## src/rtl/culsans_cdc_pkg.sv

```systemverilog
// Shared helpers for the culsans gray-pointer async FIFO channels.
// Gray helpers work on CDC_MAXW bits; callers zero-extend and cast back to their pointer width.
package culsans_cdc_pkg;

    localparam int unsigned CDC_MAXW       = 16;

    localparam int unsigned AXI_ID_WIDTH   = 5;
    localparam int unsigned AXI_USER_WIDTH = 1;
    localparam int unsigned AXI_ADDR_WIDTH = 64;
    localparam int unsigned AXI_DATA_WIDTH = 64;

    // id + addr + len/size/burst/lock/cache/prot/qos/region (+ atop on AW) + user
    localparam int unsigned AW_WIDTH = AXI_ID_WIDTH + AXI_ADDR_WIDTH + 8 + 3 + 2 + 1 + 4 + 3 + 4 + 4
                                       + 6 + AXI_USER_WIDTH;
    localparam int unsigned AR_WIDTH = AXI_ID_WIDTH + AXI_ADDR_WIDTH + 8 + 3 + 2 + 1 + 4 + 3 + 4 + 4
                                       + AXI_USER_WIDTH;
    localparam int unsigned W_WIDTH  = AXI_DATA_WIDTH + AXI_DATA_WIDTH / 8 + 1 + AXI_USER_WIDTH;
    localparam int unsigned B_WIDTH  = AXI_ID_WIDTH + 2 + AXI_USER_WIDTH;
    localparam int unsigned R_WIDTH  = AXI_ID_WIDTH + AXI_DATA_WIDTH + 2 + 1 + AXI_USER_WIDTH;

    function automatic logic [CDC_MAXW-1:0] bin2gray(input logic [CDC_MAXW-1:0] bin);
        return bin ^ (bin >> 1);
    endfunction

    function automatic logic [CDC_MAXW-1:0] gray2bin(input logic [CDC_MAXW-1:0] gray);
        logic [CDC_MAXW-1:0] bin;
        bin[CDC_MAXW-1] = gray[CDC_MAXW-1];
        for (int i = CDC_MAXW - 2; i >= 0; i--) begin
            bin[i] = bin[i+1] ^ gray[i];
        end
        return bin;
    endfunction

endpackage

```

## src/rtl/culsans_cdc_sync.sv

```systemverilog
// Vector of Stages-deep flop synchronizers; input goes straight into the first flop.
// Latency Stages edges, no backpressure; async active-high reset to 0.
module culsans_cdc_sync #(
    parameter int unsigned Width  = 1,
    parameter int unsigned Stages = 2
) (
    input  logic             i_clk,
    input  logic             i_rst,
    input  logic [Width-1:0] i_d,
    output logic [Width-1:0] o_q
);

    logic [Stages-1:0][Width-1:0] r_sync;

    always_ff @(posedge i_clk or posedge i_rst) begin
        if (i_rst) begin
            r_sync <= '0;
        end else begin
            r_sync <= {r_sync[Stages-2:0], i_d};
        end
    end

    assign o_q = r_sync[Stages-1];

endmodule

```

## src/rtl/culsans_cdc_dst_channel.sv

```systemverilog
// Read end of a gray-pointer async FIFO: syncs wptr, pops into a registered valid/ready stage.
// wptr change -> valid after SyncStages+1 edges; output holds while valid && !ready.
module culsans_cdc_dst_channel
    import culsans_cdc_pkg::*;
#(
    parameter int unsigned Width      = 8,
    parameter int unsigned LogDepth   = 1,
    parameter int unsigned SyncStages = 2
) (
    input  logic                             clk_i,
    input  logic                             rst_i,
    input  logic [LogDepth:0]                async_wptr_i,
    input  logic [(2**LogDepth)*Width-1:0]   async_data_i,
    output logic [LogDepth:0]                async_rptr_o,
    output logic [Width-1:0]                 dst_data_o,
    output logic                             dst_valid_o,
    input  logic                             dst_ready_i,
    output logic [LogDepth:0]                fill_o
);

    localparam int unsigned PtrW  = LogDepth + 1;
    localparam int unsigned Depth = 2 ** LogDepth;

    logic [Width-1:0] w_entries [Depth];
    logic [PtrW-1:0]  w_wptr_sync;
    logic [PtrW-1:0]  w_wptr_bin;
    logic [PtrW-1:0]  w_rptr_bin_nxt;
    logic             w_empty;
    logic             w_load;

    logic [PtrW-1:0]  r_rptr_bin;
    logic [PtrW-1:0]  r_rptr_gray;
    logic [PtrW-1:0]  r_fill;
    logic [Width-1:0] r_data;
    logic             r_valid;

    for (genvar k = 0; k < Depth; k++) begin : g_entry
        assign w_entries[k] = async_data_i[k*Width +: Width];
    end

    culsans_cdc_sync #(
        .Width  (PtrW),
        .Stages (SyncStages)
    ) u_wptr_sync (
        .i_clk (clk_i),
        .i_rst (rst_i),
        .i_d   (async_wptr_i),
        .o_q   (w_wptr_sync)
    );

    // Full-width gray compare keeps "empty" distinct from "full" (MSB differs when full).
    assign w_empty        = (w_wptr_sync == r_rptr_gray);
    assign w_load         = !w_empty && (!r_valid || dst_ready_i);
    assign w_wptr_bin     = PtrW'(gray2bin(CDC_MAXW'(w_wptr_sync)));
    assign w_rptr_bin_nxt = w_load ? r_rptr_bin + PtrW'(1) : r_rptr_bin;

    always_ff @(posedge clk_i or posedge rst_i) begin
        if (rst_i) begin
            r_rptr_bin  <= '0;
            r_rptr_gray <= '0;
            r_fill      <= '0;
            r_data      <= '0;
            r_valid     <= 1'b0;
        end else begin
            r_rptr_bin  <= w_rptr_bin_nxt;
            r_rptr_gray <= PtrW'(bin2gray(CDC_MAXW'(w_rptr_bin_nxt)));
            r_fill      <= w_wptr_bin - w_rptr_bin_nxt;
            if (w_load) begin
                r_data  <= w_entries[r_rptr_bin[LogDepth-1:0]];
                r_valid <= 1'b1;
            end else if (dst_ready_i) begin
                r_valid <= 1'b0;
            end
        end
    end

    assign async_rptr_o = r_rptr_gray;
    assign dst_data_o   = r_data;
    assign dst_valid_o  = r_valid;
    assign fill_o       = r_fill;

endmodule

```

## config.mk

```make
export PLATFORM = asap7
export DESIGN_NAME = culsans_cdc_dst_channel
export DESIGN_NICKNAME = d
export VERILOG_FILES = /design/src/rtl/culsans_cdc_pkg.sv /design/src/rtl/culsans_cdc_sync.sv /design/src/rtl/culsans_cdc_dst_channel.sv
export SDC_FILE = /design/constraint.sdc
export NUM_CORES = 1
export LEC_CHECK = 0
export BUFFER_PORTS_ARGS = -buffer_cell BUFx4_ASAP7_75t_R
export CAP_MARGIN = 20
export CORE_AREA = 1 1 5.4 7.7
export CORNER = WC
export DETAILED_ROUTE_END_ITERATION = 6
export DIE_AREA = 0 0 6.4 8.7
export PLACE_DENSITY_LB_ADDON = 0.1
export SETUP_SLACK_MARGIN = 5.0
export SYNTH_ARGS = -nofsm -noshare
export SYNTH_HDL_FRONTEND = slang
export SYNTH_SLANG_ARGS = --single-unit
```

## constraint.sdc

```tcl
# times in ps, capacitances in fF
create_clock -name clk_i -period 1115 [get_ports clk_i]
set_input_delay 111.5 -clock clk_i [delete_from_list [all_inputs] [get_ports clk_i]]
set_output_delay 111.5 -clock clk_i [all_outputs]
set_load 1 [all_outputs]
```

## asap7_excerpts/config.mk

```make
# Excerpt of asap7/config.mk
# A value set with ?= is a default, which the design's own settings replace.
export DONT_USE_CELLS          = *x1p*_ASAP7* *xp*_ASAP7*
export DONT_USE_CELLS          += SDF* ICG*
export IO_PLACER_H             ?= M4
export IO_PLACER_V             ?= M5
export PLACE_DENSITY ?= 0.60
export MIN_ROUTING_LAYER       ?= M2
export MIN_CLK_ROUTING_LAYER   ?= M4
export MAX_ROUTING_LAYER       ?= M7
```

## asap7_excerpts/tech.lef

```lef
# Excerpt of asap7/lef/asap7_tech_1x_201209.lef
LAYER M1
  TYPE ROUTING ;
  DIRECTION VERTICAL ;
  PITCH 0.036 ;
  WIDTH 0.018 ;
END M1
LAYER M2
  TYPE ROUTING ;
  DIRECTION HORIZONTAL ;
  WIDTH 0.018 ;
  PITCH 0.045 0.036 ;
END M2
LAYER M3
  TYPE ROUTING ;
  DIRECTION VERTICAL ;
  PITCH 0.036 ;
  WIDTH 0.018 ;
END M3
LAYER M4
  TYPE ROUTING ;
  DIRECTION HORIZONTAL ;
  PITCH 0.048 ;
  WIDTH 0.024 ;
END M4
LAYER M5
  TYPE ROUTING ;
  DIRECTION VERTICAL ;
  PITCH 0.048 ;
  WIDTH 0.024 ;
END M5
LAYER M6
  TYPE ROUTING ;
  DIRECTION HORIZONTAL ;
  PITCH 0.064 ;
  WIDTH 0.032 ;
END M6
LAYER M7
  TYPE ROUTING ;
  DIRECTION VERTICAL ;
  PITCH 0.064 ;
  WIDTH 0.032 ;
  TYPE ROUTING ;
  DIRECTION VERTICAL ;
END M7
# Excerpt of asap7/lef/asap7sc7p5t_28_R_1x_220121a.lef
SITE asap7sc7p5t
  CLASS CORE ;
  SIZE 0.054 BY 0.270 ;
END asap7sc7p5t
```

## asap7_excerpts/setRC.tcl

```tcl
# Excerpt of asap7/setRC.tcl
# Resistance in kohm and capacitance in fF, per um of wire. Final timing uses extracted values instead.
set_layer_rc -layer M2 -resistance 4.62311E-02 -capacitance 1.84542E-01
set_layer_rc -layer M3 -resistance 3.63251E-02 -capacitance 1.53955E-01
set_layer_rc -layer M4 -resistance 2.03083E-02 -capacitance 1.89434E-01
set_layer_rc -layer M5 -resistance 1.93005E-02 -capacitance 1.71593E-01
set_layer_rc -layer M6 -resistance 1.18619E-02 -capacitance 1.76146E-01
set_layer_rc -layer M7 -resistance 1.25311E-02 -capacitance 1.47030E-01
set_wire_rc -signal -resistance 3.23151E-02 -capacitance 1.73323E-01
set_wire_rc -clock -resistance 5.13971E-02 -capacitance 1.44549E-01
```

## asap7_excerpts/cells.lib

```liberty
/* Parts of the Liberty data used for synthesis and timing (excerpt, values as in the source).
   Cells: for some kinds of gate, the type with the most instances after synthesis of run 1. Some
   cells of the worst setup path after synthesis of run 1 are included. Delay tables are given for
   some arcs of that path, cut to the rows and columns near its slews and loads. Of an arc's
   conditions, only those that set its delay on the path are kept. Further tables are examples, with
   their first few index points only. All files have the units and conditions of the first.
   Everything else is left out. */
/* asap7/lib/NLDM/asap7sc7p5t_AO_RVT_SS_nldm_211120.lib.gz */
library (asap7sc7p5t_AO_RVT_SS_nldm_211120) {
  delay_model : table_lookup;
  capacitive_load_unit (1,ff);
  leakage_power_unit : "1pW";
  time_unit : "1ps";
  voltage_unit : "1V";
  input_threshold_pct_fall : 50;
  input_threshold_pct_rise : 50;
  nom_temperature : 100;
  nom_voltage : 0.63;
  output_threshold_pct_fall : 50;
  output_threshold_pct_rise : 50;
  slew_lower_threshold_pct_fall : 10;
  slew_lower_threshold_pct_rise : 10;
  slew_upper_threshold_pct_fall : 90;
  slew_upper_threshold_pct_rise : 90;
  operating_conditions (PVT_0P63V_100C) {
    process : 1;
    temperature : 100;
    voltage : 0.63;
  }
  lu_table_template (delay_template_7x7_x1) {
    variable_1 : input_net_transition;
    variable_2 : total_output_net_capacitance;
  }
  cell (AO21x1_ASAP7_75t_R) {
    area : 0.08748;
    pin (Y) {
      direction : output;
      function : "(A1 * A2) + (B)";
      timing () {
        related_pin : "A2";
        timing_sense : positive_unate;
        timing_type : combinational;
        cell_fall (delay_template_7x7_x1) {
          index_1 ("10, 20, 40, 80");
          index_2 ("0.72, 1.44");
          values ( \
            "29.8134, 34.3991", \
            "32.7014, 37.2763", \
            "38.4522, 42.9665", \
            "46.2973, 51.1757" \
          );
        }
      }
    }
    pin (A1) {
      direction : input;
      capacitance : 0.514506;
    }
    pin (A2) {
      direction : input;
      capacitance : 0.528252;
    }
    pin (B) {
      direction : input;
      capacitance : 0.529141;
    }
  }
  cell (AOI21x1_ASAP7_75t_R) {
    area : 0.11664;
    leakage_power () {
      value : 1808.77;
    }
    pin (Y) {
      direction : output;
      function : "(!A1 * !B) + (!A2 * !B)";
    }
    pin (A1) {
      direction : input;
      capacitance : 1.02945;
    }
    pin (A2) {
      direction : input;
      capacitance : 0.885352;
    }
    pin (B) {
      direction : input;
      capacitance : 1.06635;
    }
  }
}
/* asap7/lib/NLDM/asap7sc7p5t_INVBUF_RVT_SS_nldm_220122.lib.gz */
library (asap7sc7p5t_INVBUF_RVT_SS_nldm_211120) {
  lu_table_template (delay_template_7x7_x1) {
    variable_1 : input_net_transition;
    variable_2 : total_output_net_capacitance;
  }
  cell (BUFx6f_ASAP7_75t_R) {
    area : 0.1458;
    pin (Y) {
      direction : output;
      function : "A";
      timing () {
        related_pin : "A";
        timing_sense : positive_unate;
        timing_type : combinational;
        cell_fall (delay_template_7x7_x1) {
          index_1 ("10, 20, 40");
          index_2 ("5.76, 11.52");
          values ( \
            "28.6431, 34.2268", \
            "32.1925, 37.8381", \
            "39.0962, 44.7122" \
          );
        }
      }
    }
    pin (A) {
      direction : input;
      capacitance : 1.11924;
    }
  }
  cell (INVx1_ASAP7_75t_R) {
    area : 0.04374;
    leakage_power () {
      value : 707.158;
    }
    pin (Y) {
      direction : output;
      function : "!A";
    }
    pin (A) {
      direction : input;
      capacitance : 0.578766;
    }
  }
}
/* asap7/lib/NLDM/asap7sc7p5t_OA_RVT_SS_nldm_211120.lib.gz */
library (asap7sc7p5t_OA_RVT_SS_nldm_211120) {
  cell (OA211x2_ASAP7_75t_R) {
    area : 0.11664;
    leakage_power () {
      value : 2244.72;
    }
    pin (Y) {
      direction : output;
      function : "(A1 * B * C) + (A2 * B * C)";
    }
    pin (A1) {
      direction : input;
      capacitance : 0.452518;
    }
    pin (A2) {
      direction : input;
      capacitance : 0.481403;
    }
    pin (B) {
      direction : input;
      capacitance : 0.364942;
    }
    pin (C) {
      direction : input;
      capacitance : 0.375156;
    }
  }
}
/* asap7/lib/NLDM/asap7sc7p5t_SEQ_RVT_SS_nldm_220123.lib */
library (asap7sc7p5t_SEQ_RVT_SS_nldm_220123) {
  lu_table_template (delay_template_7x7) {
    variable_1 : input_net_transition;
    variable_2 : total_output_net_capacitance;
  }
  power_lut_template (passive_power_template_7x1) {
    variable_1 : input_transition_time;
  }
  cell (DFFASRHQNx1_ASAP7_75t_R) {
    area : 0.37908;
    leakage_power () {
      value : 4004.39;
    }
    pin (QN) {
      direction : output;
      function : "IQN";
      timing () {
        related_pin : "CLK";
        timing_sense : non_unate;
        timing_type : rising_edge;
        cell_rise (delay_template_7x7) {
          index_1 ("5, 10");
          index_2 ("1.44, 2.88, 5.76");
          values ( \
            "83.5419, 97.0244, 119.339", \
            "85.3986, 98.8772, 121.191" \
          );
        }
      }
    }
    pin (CLK) {
      direction : input;
      capacitance : 0.433982;
      internal_power () {
        when : "(!D * !RESETN * !SETN * !QN)";
        rise_power (passive_power_template_7x1) {
          index_1 ("5, 10, 20");
          values ( \
            "0.212268, 0.210696, 0.208206" \
          );
        }
      }
    }
    pin (D) {
      direction : input;
      capacitance : 0.527811;
    }
    pin (RESETN) {
      direction : input;
      capacitance : 0.704025;
    }
    pin (SETN) {
      direction : input;
      capacitance : 1.02641;
    }
    ff (IQN,IQNN) {
      clear : "!SETN";
      clocked_on : "CLK";
      next_state : "!D";
      preset : "!RESETN";
    }
  }
}
/* asap7/lib/NLDM/asap7sc7p5t_SIMPLE_RVT_SS_nldm_211120.lib.gz */
library (asap7sc7p5t_SIMPLE_RVT_SS_nldm_211120) {
  lu_table_template (delay_template_7x7_x1) {
    variable_1 : input_net_transition;
    variable_2 : total_output_net_capacitance;
  }
  cell (AND2x4_ASAP7_75t_R) {
    area : 0.1458;
    pin (Y) {
      direction : output;
      function : "(A * B)";
      timing () {
        related_pin : "B";
        timing_sense : positive_unate;
        timing_type : combinational;
        cell_fall (delay_template_7x7_x1) {
          index_1 ("20, 40, 80");
          index_2 ("2.88, 5.76, 11.52");
          values ( \
            "32.4194, 37.0414, 44.9391", \
            "39.4953, 43.9945, 51.88", \
            "50.3322, 55.2363, 63.3995" \
          );
        }
      }
    }
    pin (A) {
      direction : input;
      capacitance : 0.952813;
    }
    pin (B) {
      direction : input;
      capacitance : 0.914873;
    }
  }
  cell (NOR2x2_ASAP7_75t_R) {
    area : 0.1458;
    pin (Y) {
      direction : output;
      function : "(!A * !B)";
      timing () {
        related_pin : "A";
        timing_sense : negative_unate;
        timing_type : combinational;
        cell_rise (delay_template_7x7_x1) {
          index_1 ("5, 10, 20, 40");
          index_2 ("1.44, 2.88");
          values ( \
            "13.8125, 18.4854", \
            "15.4182, 20.1236", \
            "18.1916, 22.9273", \
            "21.93, 27.5243" \
          );
        }
      }
    }
    pin (A) {
      direction : input;
      capacitance : 1.81013;
    }
    pin (B) {
      direction : input;
      capacitance : 1.92722;
    }
  }
  cell (XNOR2x1_ASAP7_75t_R) {
    area : 0.17496;
    pin (Y) {
      direction : output;
      function : "(A * B) + (!A * !B)";
      timing () {
        related_pin : "A";
        timing_sense : positive_unate;
        timing_type : combinational;
        when : "B";
        cell_rise (delay_template_7x7_x1) {
          index_1 ("20, 40, 80");
          index_2 ("0.72, 1.44");
          values ( \
            "32.1483, 35.2564", \
            "38.2781, 41.4944", \
            "47.9621, 51.3256" \
          );
        }
      }
    }
    pin (A) {
      direction : input;
      capacitance : 1.3931;
    }
    pin (B) {
      direction : input;
      capacitance : 1.40192;
    }
  }
  cell (XNOR2x2_ASAP7_75t_R) {
    area : 0.16038;
    pin (Y) {
      direction : output;
      function : "(A * B) + (!A * !B)";
      timing () {
        related_pin : "A";
        timing_sense : negative_unate;
        timing_type : combinational;
        when : "!B";
        cell_fall (delay_template_7x7_x1) {
          index_1 ("80, 160, 320");
          index_2 ("1.44, 2.88");
          values ( \
            "70.9354, 76.5282", \
            "83.8612, 89.4026", \
            "102.893, 108.437" \
          );
        }
      }
    }
    pin (A) {
      direction : input;
      capacitance : 0.902191;
    }
    pin (B) {
      direction : input;
      capacitance : 0.858791;
    }
  }
}
```

## After elaboration in Yosys (flattened, before gate mapping)

Index checks and enable logic that the tools add are counted.

| operators by class | value |
|---|---|
| reduce and logical (&&, ||, !) cells | 5 |
| bitwise gates (word level) | 3 |
| $add $sub $neg | 2 |
| magnitude comparators | 1 |
| equal/unequal tests | 1 |
| multiplexer cells | 6 |

Operators by type and width:

| kind | number |
|---|---|
| 8-bit 2-to-1 mux | 3 |
| 2-bit by 1-bit adder with 2-bit output (second input constant) | 1 |
| 2-bit == test | 1 |
| 2-bit greater-or-equal comparator (second input constant) | 1 |
| 1-bit zero test | 2 |
| 1-bit 2-to-1 mux | 2 |
| 2-bit 2-to-1 mux | 1 |
| 1-bit inverter with 2-bit output | 1 |
| 2-bit nonzero test | 1 |
| 2-bit subtractor | 1 |
| 2-bit by 1-bit bitwise XOR with 2-bit output | 1 |
| 1-bit logical AND | 1 |
| 1-bit logical OR | 1 |
| 1-bit bitwise XOR | 1 |

| word-level totals | value |
|---|---|
| input port bits | 21 |
| output and inout bits | 13 |
| bits in registers | 19 |
| word-level logic and storage cells | 25 |

## Longest topological paths before layout

Gate-level depths: netlist of run 1.

| logic depth | value |
|---|---|
| word-level depth | 5 |
| mapped depth | 7 |
| mapped depth without buffers | 5 |

## By module

A second synthesis of run 1 with hierarchy kept.

| second synthesis, totals | value |
|---|---|
| cell total of the unflattened synthesis | 104 |
| area total of the unflattened synthesis | 14.361 um^2 |

Modules (own cells, without submodules):

| module | area each (um^2) | seq. area each (um^2) | cells an instance | times used |
|---|---|---|---|---|
| culsans_cdc_dst_channel | 12.291 | 5.307 | 92 | 1 |
| culsans_cdc_sync | 2.070 | 1.516 | 12 | 1 |

## Least setup slack after synthesis of run 1

No wires, ideal clock.

| timing path | value |
|---|---|
| kind | register to register |
| start | reg u_wptr_sync.r_sync (netlist bit u_wptr_sync.o_q[0]) |
| end | reg r_fill[0], in the netlist fill_o[0] |
| arrival time | 336.0 ps |
| data required time | 1078.5 ps |
| buffers on the path | 1 |
| slack | 742.5 ps |
| clock period less this slack | 372.5 ps |
| setup time | 36.5 ps |
| cell stages (with the launch flop) | 7 |
| path through | DFFASRHQNx1 -> XNOR2x2 -> AO21x1 -> BUFx6f -> AND2x4 -> NOR2x2 -> XNOR2x1 |

| between the ends | value |
|---|---|
| longest elaborated chain between the ends | 5 |
| elaborated cells on any way between the ends | 6 |
| classes of those cells | add/sub (1); eq/ne (1); mux (1); bitwise (1); reduce/logical (2) |

Ends and longest elaborated chain:

| what | line | RTL |
|---|---|---|
| start, declared | culsans_cdc_sync.sv:13 | `logic [Stages-1:0][Width-1:0] r_sync;` |
| start signal, assigned | culsans_cdc_sync.sv:19 | `r_sync <= {r_sync[Stages-2:0], i_d};` |
| 2-bit == test | culsans_cdc_dst_channel.sv:52 | `assign w_empty = (w_wptr_sync == r_rptr_gray);` |
| 1-bit zero test | culsans_cdc_dst_channel.sv:53 | `assign w_load = !w_empty && (!r_valid \|\| dst_ready_i);` |
| 1-bit logical AND | culsans_cdc_dst_channel.sv:53 |  |
| 2-bit 2-to-1 mux | culsans_cdc_dst_channel.sv:55 | `assign w_rptr_bin_nxt = w_load ? r_rptr_bin + PtrW'(1) : r_rptr_bin;` |
| via w_rptr_bin_nxt[0] | culsans_cdc_dst_channel.sv:27 | `logic [PtrW-1:0] w_rptr_bin_nxt;` |
| 2-bit subtractor | culsans_cdc_dst_channel.sv:67 | `r_fill <= w_wptr_bin - w_rptr_bin_nxt;` |
| end signal, assigned | culsans_cdc_dst_channel.sv:67 |  |
| end, declared | culsans_cdc_dst_channel.sv:33 | `logic [PtrW-1:0] r_fill;` |

The timed path passes the listed nets, and every way through them passes these cells.
A chain may end at the register's enable or synchronous reset.

## Worst setup path in the final report of run 1

Ends and elaborated chain as after synthesis.

## The excerpt's cells in the synthesized netlist of run 1

Instances and area:

| cell | number | area (um^2) |
|---|---|---|
| INVx1 | 27 | 1.181 |
| DFFASRHQNx1 | 18 | 6.823 |
| AOI21x1 | 9 | 1.050 |
| OA211x2 | 9 | 1.050 |
| XNOR2x2 | 4 | 0.642 |
| XNOR2x1 | 2 | 0.350 |
| BUFx6f | 2 | 0.292 |
| NOR2x2 | 2 | 0.292 |
| AO21x1 | 2 | 0.175 |
| AND2x4 | 1 | 0.146 |
| types not in the excerpt (12) | 29 | 2.566 |
| all cells | 105 | 14.565 |

## Worst setup path after synthesis of run 1, arc by arc

No wires, ideal clock.

| start of the path | value |
|---|---|
| kind | register to register |
| launch clock arrival | 0.0 ps |

Arc by arc:

| cell | arc | edge in and out | input transition (ps) | fanout | load (fF) | cell delay (ps) |
|---|---|---|---|---|---|---|
| DFFASRHQNx1 | CLK -> QN | rise -> rise | 0.0 | 7 | 4.47 | 107.5 |
| XNOR2x2 | A -> Y | rise -> fall | 83.5 | 2 | 1.45 | 71.6 |
| AO21x1 | A2 -> Y | fall -> fall | 20.2 | 1 | 1.12 | 35.3 |
| BUFx6f | A -> Y | fall -> fall | 19.4 | 10 | 9.90 | 36.0 |
| AND2x4 | B -> Y | fall -> fall | 23.8 | 2 | 2.58 | 33.3 |
| NOR2x2 | A -> Y | fall -> rise | 16.3 | 2 | 1.91 | 18.7 |
| XNOR2x1 | A -> Y | rise -> rise | 27.5 | 1 | 0.53 | 33.6 |

| at the end point | value |
|---|---|
| arrival time | 336.0 ps |
| data required time | 1078.5 ps |
| slack | 742.5 ps |

==> qor.log, run 1 <==
[clock_network] CTS sink cnt 18
[timing] Slew headroom 29.9%
[yosys] sequential cell area fraction in the yosys report 46.8%
[detailed_routing] final routed DRC violation total 0
[yosys] synthesized-area fraction occupied by and/or/nand/nor cells 15.7%
[grt] wire length of the first global-routing pass 404 microns
[floorplan] area of the core region 28.3 sq um
[floorplan] boundary pin count 34
[worst_setup_path] required time reported for the critical path endpoint 1156 ps
[timing] transition at the pin with the smallest max-transition slack 224 ps
[worst_setup_path] data arrival time of the critical path 467 ps
[worst_setup_path] worst reg-to-reg setup slack 689 ps
[timing] worst hold margin 53.7 ps
[worst_setup_path] crit path launch u_wptr_sync.o_q[0]
[clock_network] maximum clock path buffer count 2
[placement] buffers added on ports 33
[cells_and_area] fraction of final layout cells sized beyond drive strength 1 38.3%
[detailed_routing] Starting DRT DRC Count 5
[yosys] synthesized-area fraction occupied by ao, oa, aoi and oai cells 18.3%
[power] peak supply drop 1.42 mV
[yosys] Yosys top cell area share 46.8%
[detailed_routing] post-route antenna net violation count 0
[worst_setup_path] CP endpoint fill_o[0]
[worst_setup_path] number of cells on the critical path 5
[clock_network] Post-CTS Setup Repair Bufs 0
[clock_network] H-tree depth reported by CTS 1
[worst_setup_path] reg-to-reg critical path endpoint fill_o[0]
[worst_setup_path] Crit-path slowest cell DFFASRHQNx1_ASAP7_75t_R
[worst_setup_path] Critical Path, Cell by Cell XNOR2x2 > AO21x1 > AND2x4 > NOR2x2 > XNOR2x1
[detailed_routing] count of TritonRoute iterations in the first routing pass 2
[timing] worst setup margin 689 ps
[yosys] number of unique standard cell types used by synthesis 22
[cells_and_area] most common cell after layout, fill and taps aside BUFx4_ASAP7_75t_R
[cells_and_area] # fillers 175
[yosys] mean cell area of the mapped netlist 0.139 sq um
[clock_network] cell chosen for the clock root BUFx2_ASAP7_75t_R
[detailed_routing] per-cell via count in the routed design 4.96
[placement] post-detailed-placement half-perimeter wirelength 193 microns
[timing] setup skew after layout 6.36 ps
[clock_network] CTS tree built
[detailed_routing] final routed wirelength across all metal layers 232 microns
[power] pwr dens 4090 mW/mm^2
[clock_network] count of hold buffers inserted by post-cts repair 0
[cells_and_area] commonest cells after routing, fill and taps aside BUFx4_ASAP7_75t_R, INVx1_ASAP7_75t_R, DFFASRHQNx1_ASAP7_75t_R, TIEHIx1_ASAP7_75t_R
[yosys] largest cells by area after synthesis DFFASRHQNx1_ASAP7_75t_R, INVx1_ASAP7_75t_R, AOI21x1_ASAP7_75t_R
[power] Static Leakage 177 nW
[floorplan] # rows 24
[worst_setup_path] Setup crit start kind flip-flop
[worst_setup_path] type of element capturing the critical path flip-flop
[worst_setup_path] Crit path largest cell delay 127 ps
[cells_and_area] Net count, final 177
[timing] final count of negative-setup-slack endpoints 0
[worst_setup_path] worst reg2reg path depth 5
[worst_setup_path] origin of the critical flop-to-flop path u_wptr_sync.o_q[0]
[yosys] post-synth design cell area 14.6 sq um
[floorplan] y dimension of the die 8.70 microns
[timing] fraction of the cycle the final worst path needs 38.2%
[timing] endpoints failing hold 0
[grt] Tot GR Track Use 5.58%
[placement] worst slack after detailed placement 688 ps
[yosys] total of warnings raised by yosys 1
[timing] unrepaired setup endpoints after global routing no
[hold_path] path category of the worst min-delay check in2reg
[timing] crit path time final 426 ps
[detailed_routing] via count 1002
[worst_setup_path] kind of cell adding the most delay to the critical path flip-flops
[yosys] flip-flop and latch count after synthesis 18
[grt] number of global-route vias before repair 1011
[power] Power, Total 0.0000811 W
[clock_network] latest clock arrival within the worst-skew pair 64 ps
[grt] largest net degree at the start of global routing 24
[cells_and_area] area overhead of the layout relative to synthesis 36.3%
[yosys] adder and majority gate portion of the synthesized area 0%
[run_status] run status finished, final reports clean
[worst_setup_path] CP Buf/Inv Count 0
[clock_network] CTS Buf Count 3
[timing] total negative slack for setup checks 0 ps
[yosys] largest family of logic cells by synthesized area compound AO/OA/AOI/OAI gates
[placement] global placement routability congestion 0.512
[worst_setup_path] type of the setup path with the least slack reg2reg
[yosys] biggest area consumer among synthesized cells DFFASRHQNx1_ASAP7_75t_R
[detailed_routing] DR WL/cell 1.15 microns
[job] max-capacitance violation count 0
[grt] total congestion overflow after global routing 0
[timing] maximum achievable frequency 2.35 GHz
[worst_setup_path] largest fanout on the critical path 10
[yosys] number of instances in the synthesized netlist 105
[clock_network] CTS-repair resized insts 0
[clock_network] Worst-path clk slew 43 ps
[floorplan] floorplan die area 55.7 sq um
[floorplan] initial cell density of the core 51.4%
[cells_and_area] antenna diode count 0
[floorplan] Chip Width 6.40 microns
[yosys] share of the synthesized netlist area taken by xor and xnor gates 6.81%
[timing] number of slew-limit violations in the final report 0
==> power breakdown <==
part             total, W  leakage (nW)  internal [W]  switching [W]
Sequential      0.0000294          46.3     0.0000242     0.00000517
Clock          0.00000632          2.83    0.00000218     0.00000414
Combinational   0.0000454           128     0.0000253      0.0000200
Total           0.0000811           177     0.0000517      0.0000293
==> worst register-to-register path: stages, from the launching register on <==
cell	delay, ps
DFFASRHQNx1_ASAP7_75t_R	127
XNOR2x2_ASAP7_75t_R	75
AO21x1_ASAP7_75t_R	85
AND2x4_ASAP7_75t_R	61
NOR2x2_ASAP7_75t_R	20
XNOR2x1_ASAP7_75t_R	35
==> through the flow <==
step	utilization [%]	cells	cell area [sq um]
after floorplan	-	122	15.3
after global placement	69.3	199	19.6
after detailed placement	69.3	199	19.6
after CTS	70.1	202	19.9
after global routing	70.1	202	19.9
final	70.1	202	19.9
==> registers in the layout (all words and copies together), names as in the netlist <==
name and cells:
async_rptr_o 1, fill_o 2, u_wptr_sync.o_q 2, dst_valid_o 1, u_wptr_sync.r_sync 2, r_rptr_bin 2
dst_data_o 8
==> layout make-up <==
cell class	count	area (sq um)	share of cell area, %
clock buffers	3	0.219	1.10
inverters	28	1.24	6.24
multi-input cells	53	5.95	30.0
flip-flops and latches	18	6.82	34.4
well taps	48	1.40	7.05
tie cells	18	0.787	3.96
repair buffers	34	3.44	17.3
==> kinds of logic after synthesis <==
family,after synthesis
AOI/OAI and AO/OA,23
xor gates and xnor gates,6
buffers and inverters,33
DFF,18
other,1
and+or+nand+nor,24
==> how the worst min path moves through the flow <==
| stage | from | to | slack [ps] | cells past startpoint |
|---|---|---|---|---|
| 4_1_cts | async_wptr_i[1] | u_wptr_sync.r_sync[1] | 53 | 1 |
| 3_3_place_gp | u_wptr_sync.r_sync[1] | u_wptr_sync.o_q[1] | 68 | 1 |
| 3_5_place_dp | u_wptr_sync.r_sync[0] | u_wptr_sync.o_q[0] | 69 | 1 |
| 5_1_grt | async_wptr_i[0] | u_wptr_sync.r_sync[0] | 50 | 1 |
| 6_report | async_wptr_i[1] | u_wptr_sync.r_sync[1] | 54 | 1 |
| 2_1_floorplan | u_wptr_sync.r_sync[0] | u_wptr_sync.o_q[0] | 67 | 1 |
==> cells in the mapped netlist (all sizes together) <==
| master | number |
|---|---|
| OR4 | 1 |
| OA22 | 2 |
| OA211 | 9 |
| AND3 | 5 |
| INV | 28 |
| TIEHI | 1 |
| NAND2 | 9 |
| AOI21 | 9 |
| AND2 | 2 |
| AO21 | 2 |
| OR2 | 1 |
| OA21 | 1 |
| XNOR2 | 6 |
| BUF | 5 |
| OR3 | 1 |
| DFFASRHQN | 18 |
| NOR2 | 5 |
==> metal layers <==
| metal | part of all wire (%) | routed length (microns) | vias up | GRT usage, % |
|---|---|---|---|---|
| M4 | 8.2 | 19 | 21 | 2.85 |
| M3 | 50 | 117 | 47 | 11.3 |
| M7 | 0 | 0 | - | 0 |
| M2 | 34 | 79 | 534 | 10.1 |
| M5 | 6.5 | 15 | 0 | 2.99 |
| M1 | - | - | 400 | - |
| M6 | 0 | 0 | 0 | 0 |
Power figures use the tool's default switching activity.
==> run 2: changes to the inputs <==
--- a/config.mk
+++ b/config.mk
@@ -5,6 +5,7 @@
 export SDC_FILE = /design/constraint.sdc
 export NUM_CORES = 1
 export LEC_CHECK = 0
+export ABC_AREA = 1
 export BUFFER_PORTS_ARGS = -buffer_cell BUFx4_ASAP7_75t_R
 export CAP_MARGIN = 20
 export CORE_AREA = 1 1 5.4 7.7
==> constraint.sdc (replaced) <==
# times in ps, capacitances in fF
create_clock -name clk_i -period 440 [get_ports clk_i]
set_input_delay 44 -clock clk_i [delete_from_list [all_inputs] [get_ports clk_i]]
set_output_delay 44 -clock clk_i [all_outputs]
set_load 1 [all_outputs]
==> qor.log, run 2 <==
[yosys] most frequently used cell type in the post-synthesis netlist INVx1_ASAP7_75t_R
[power] share of power burned in the clock network 8.0% [+0.2 points]
[grt] total congestion overflow after global routing 0 [unchanged]
[timing] final count of negative-setup-slack endpoints 0 [unchanged]
[grt] wire length of the first global-routing pass 391 microns [-3.2%]
[cells_and_area] Util after Layout 68.4% [-1.7 points]
[clock_network] Worst-path clk slew 46 ps [+3 ps]
[grt] largest net degree at the start of global routing 19 [-21%]
[yosys] post-synth design cell area 13.6 sq um [-6.8%]
[power] peak supply drop 3.81 mV [+170%]
[cells_and_area] area overhead of the layout relative to synthesis 42.7%
[clock_network] count of hold buffers inserted by post-cts repair 2 [+2]
[detailed_routing] Starting DRT DRC Count 8 [+3]
[power] Static Leakage 177 nW [about the same]
[power] internal power component 0.000132 W [+160%]
[clock_network] CTS Buf Count 3 [unchanged]
[worst_setup_path] data arrival time of the critical path 423 ps [-44 ps]
[timing] total negative slack for setup checks 0 ps [unchanged]
[run_status] run status finished, final reports clean
[clock_network] cell chosen for the clock root BUFx2_ASAP7_75t_R
[timing] transition at the pin with the smallest max-transition slack 231 ps [+6.65 ps]
[detailed_routing] final routed wirelength across all metal layers 234 microns [+0.86%]
[timing] number of slew-limit violations in the final report 0 [unchanged]
[timing] unrepaired setup endpoints after global routing no
[timing] setup skew after layout 5.78 ps [-0.576 ps]
[yosys] biggest area consumer among synthesized cells DFFASRHQNx1_ASAP7_75t_R
[yosys] sequential cell area fraction in the yosys report 50.3% [+3.4 points]
[power] net switching component of the power 0.0000721 W [+150%]
[cells_and_area] most common cell after layout, fill and taps aside BUFx4_ASAP7_75t_R
[timing] maximum achievable frequency 2.77 GHz [+18%]
[power] power share of the combinational group 57.5% [+1.6 points]
[clock_network] CTS tree built
[worst_setup_path] type of element capturing the critical path flip-flop
[cells_and_area] antenna diode count 0 [unchanged]
[yosys] number of unique standard cell types used by synthesis 17 [-23%]
[yosys] most instantiated cells after synthesis INVx1_ASAP7_75t_R, DFFASRHQNx1_ASAP7_75t_R, AO21x1_ASAP7_75t_R
[timing] Slew headroom 27.8% [-2.1 points]
[yosys] Yosys top cell area share 50.3% [+3.4 points]
[yosys] number of instances in the synthesized netlist 94 [-10%]
[clock_network] Post-CTS Setup Repair Bufs 0 [unchanged]
[clock_network] CTS-repair resized insts 0 [unchanged]
[clock_network] CTS sink cnt 18 [unchanged]
[yosys] most instantiated flip-flop cell in the synthesis netlist DFFASRHQNx1_ASAP7_75t_R
[placement] global placement routability congestion 0.505 [-1.4%]
[grt] Tot GR Track Use 5.51% [-0.067 points]
[placement] post-detailed-placement half-perimeter wirelength 193 microns [+0.31%]
[detailed_routing] per-cell via count in the routed design 4.75 [-4.3%]
[detailed_routing] DR WL/cell 1.19 microns [+3.4%]
[floorplan] Chip Width 6.40 microns [unchanged]
[yosys] mean cell area of the mapped netlist 0.144 sq um [+4.1%]
[detailed_routing] count of TritonRoute iterations in the first routing pass 3 [+1]
[power] pwr dens 10600 mW/mm^2 [+160%]
[worst_setup_path] type of the setup path with the least slack reg2reg
[clock_network] maximum clock path buffer count 2 [unchanged]
[grt] number of global-route vias before repair 960 [-5.0%]
[detailed_routing] post-route antenna net violation count 0 [unchanged]
[yosys] total of warnings raised by yosys 1 [unchanged]
[worst_setup_path] Setup crit start kind flip-flop
[timing] worst hold margin 9.40 ps [-44.3 ps]
[detailed_routing] via count 935 [-6.7%]
[cells_and_area] Net count, final 172 [-2.8%]
[clock_network] H-tree depth reported by CTS 1 [unchanged]
[worst_setup_path] required time reported for the critical path endpoint 501 ps [-654 ps]
[cells_and_area] number of flip-flops in the largest register 8 [unchanged]
[worst_setup_path] largest fanout on the critical path 10 [unchanged]
[placement] buffers added on ports 33 [unchanged]
[floorplan] boundary pin count 34 [unchanged]
[power] register share of total power 34.5% [-1.8 points]
[clock_network] latest clock arrival within the worst-skew pair 65 ps [about the same]
[yosys] fraction of registers with async set or reset after synthesis 100% [unchanged]
[job] max-capacitance violation count 0 [unchanged]
[yosys] largest cells by area after synthesis DFFASRHQNx1_ASAP7_75t_R, AO21x1_ASAP7_75t_R, XOR2x2_ASAP7_75t_R
[hold_path] path category of the worst min-delay check in2reg
[floorplan] # rows 24 [unchanged]
[timing] crit path time final 362 ps [-64.4 ps]
[timing] endpoints failing hold 0 [unchanged]
[cells_and_area] fraction of final layout cells sized beyond drive strength 1 39.6% [+1.3 points]
[timing] fraction of the cycle the final worst path needs 82.2% [+44 points]
[detailed_routing] final routed DRC violation total 0 [unchanged]
[power] switching share of total power 35.2% [-0.87 points]
[floorplan] area of the core region 28.3 sq um [unchanged]
[floorplan] floorplan die area 55.7 sq um [unchanged]
[cells_and_area] commonest cells after routing, fill and taps aside BUFx4_ASAP7_75t_R, INVx1_ASAP7_75t_R, DFFASRHQNx1_ASAP7_75t_R, TIEHIx1_ASAP7_75t_R, AO21x1_ASAP7_75t_R
[floorplan] y dimension of the die 8.70 microns [unchanged]
[floorplan] initial cell density of the core 47.9% [-3.5 points]
[yosys] flip-flop and latch count after synthesis 18 [unchanged]
-- run 2: critical path, cell delays in order (launching register included) --
cell and delay [ps]:
DFFASRHQNx1_ASAP7_75t_R 126, XNOR2x1_ASAP7_75t_R 53, AOI21x1_ASAP7_75t_R 46, BUFx2_ASAP7_75t_R 69, NOR2x1_ASAP7_75t_R 27, AO21x1_ASAP7_75t_R 35
-- run 2: logic make-up after synthesis --
| group | Yosys count | synth area share, % |
|---|---|---|
| AO/OA/AOI/OAI | 21 | 14.8 |
| XOR/XNOR | 9 | 10.8 |
| buffers and inverters | 23 | 8.59 |
| flip-flops | 18 | 50.3 |
| other | 1 | 0.322 |
| AND/OR/NAND/NOR | 22 | 15.1 |
-- run 2: layout make-up --
cell class	count	area, sq um
Multi-Input combinational cell	52	5.54
Tap cell	48	1.40
Fill cell	163	8.97
Timing Repair Buffer	38	3.73
Tie cell	18	0.787
Inverter	20	0.875
Clock buffer	3	0.219
Sequential cell	18	6.82
-- run 2: path summary, 6_finish.rpt --
| path | from | to | slack [ps] | cells past startpoint |
|---|---|---|---|---|
| worst max-delay path | r_rptr_bin[1] | dst_data_o[2] | 78 | 5 |
| worst min-delay path | async_wptr_i[1] | u_wptr_sync.r_sync[1] | 9 | 2 |
| worst max register to register | r_rptr_bin[1] | dst_data_o[2] | 78 | 5 |
| worst min register to register | u_wptr_sync.r_sync[1] | u_wptr_sync.o_q[1] | 69 | 1 |
| max in group asynchronous | rst_i | fill_o[1] | 349 | 2 |
| min in group asynchronous | rst_i | u_wptr_sync.o_q[1] | 42 | 2 |
-- run 2: stage by stage --
| stage | power, W | instances | cell area (sq um) | worst slack [ps] |
|---|---|---|---|---|
| after floorplan | 0.000157 | 111 | 14.3 | 67.9 |
| after global placement | 0.000189 | 192 | 19.0 | 96.0 |
| after global routing | 0.000214 | 197 | 19.4 | 60.9 |
| after detailed placement | 0.000191 | 192 | 19.0 | 84.4 |
| final | 0.000205 | 197 | 19.4 | 78.5 |
| after CTS | 0.000207 | 197 | 19.4 | 78.8 |
-- run 2: metal layers --
| layer | part of all wire (%) | GRT usage [%] | vias up | wire length (microns) |
|---|---|---|---|---|
| M1 | - | - | 369 | - |
| M2 | 26 | 7.98 | 496 | 62 |
| M3 | 54 | 12.0 | 47 | 126 |
| M4 | 11 | 3.22 | 23 | 25 |
| M5 | 8.1 | 3.67 | 0 | 19 |
| M6 | 0 | 0 | 0 | 0 |
| M7 | 0 | 0 | - | 0 |
-- run 2: power by group through the flow --
stage / clock network, W / registers, W / logic [W]
after detailed placement: 0 / 0.0000717 / 0.000119
after floorplan: 0 / 0.0000707 / 0.0000862
after global routing: 0.0000178 / 0.0000719 / 0.000124
after CTS: 0.0000166 / 0.0000709 / 0.000119
final: 0.0000164 / 0.0000706 / 0.000118
after global placement: 0 / 0.0000715 / 0.000117
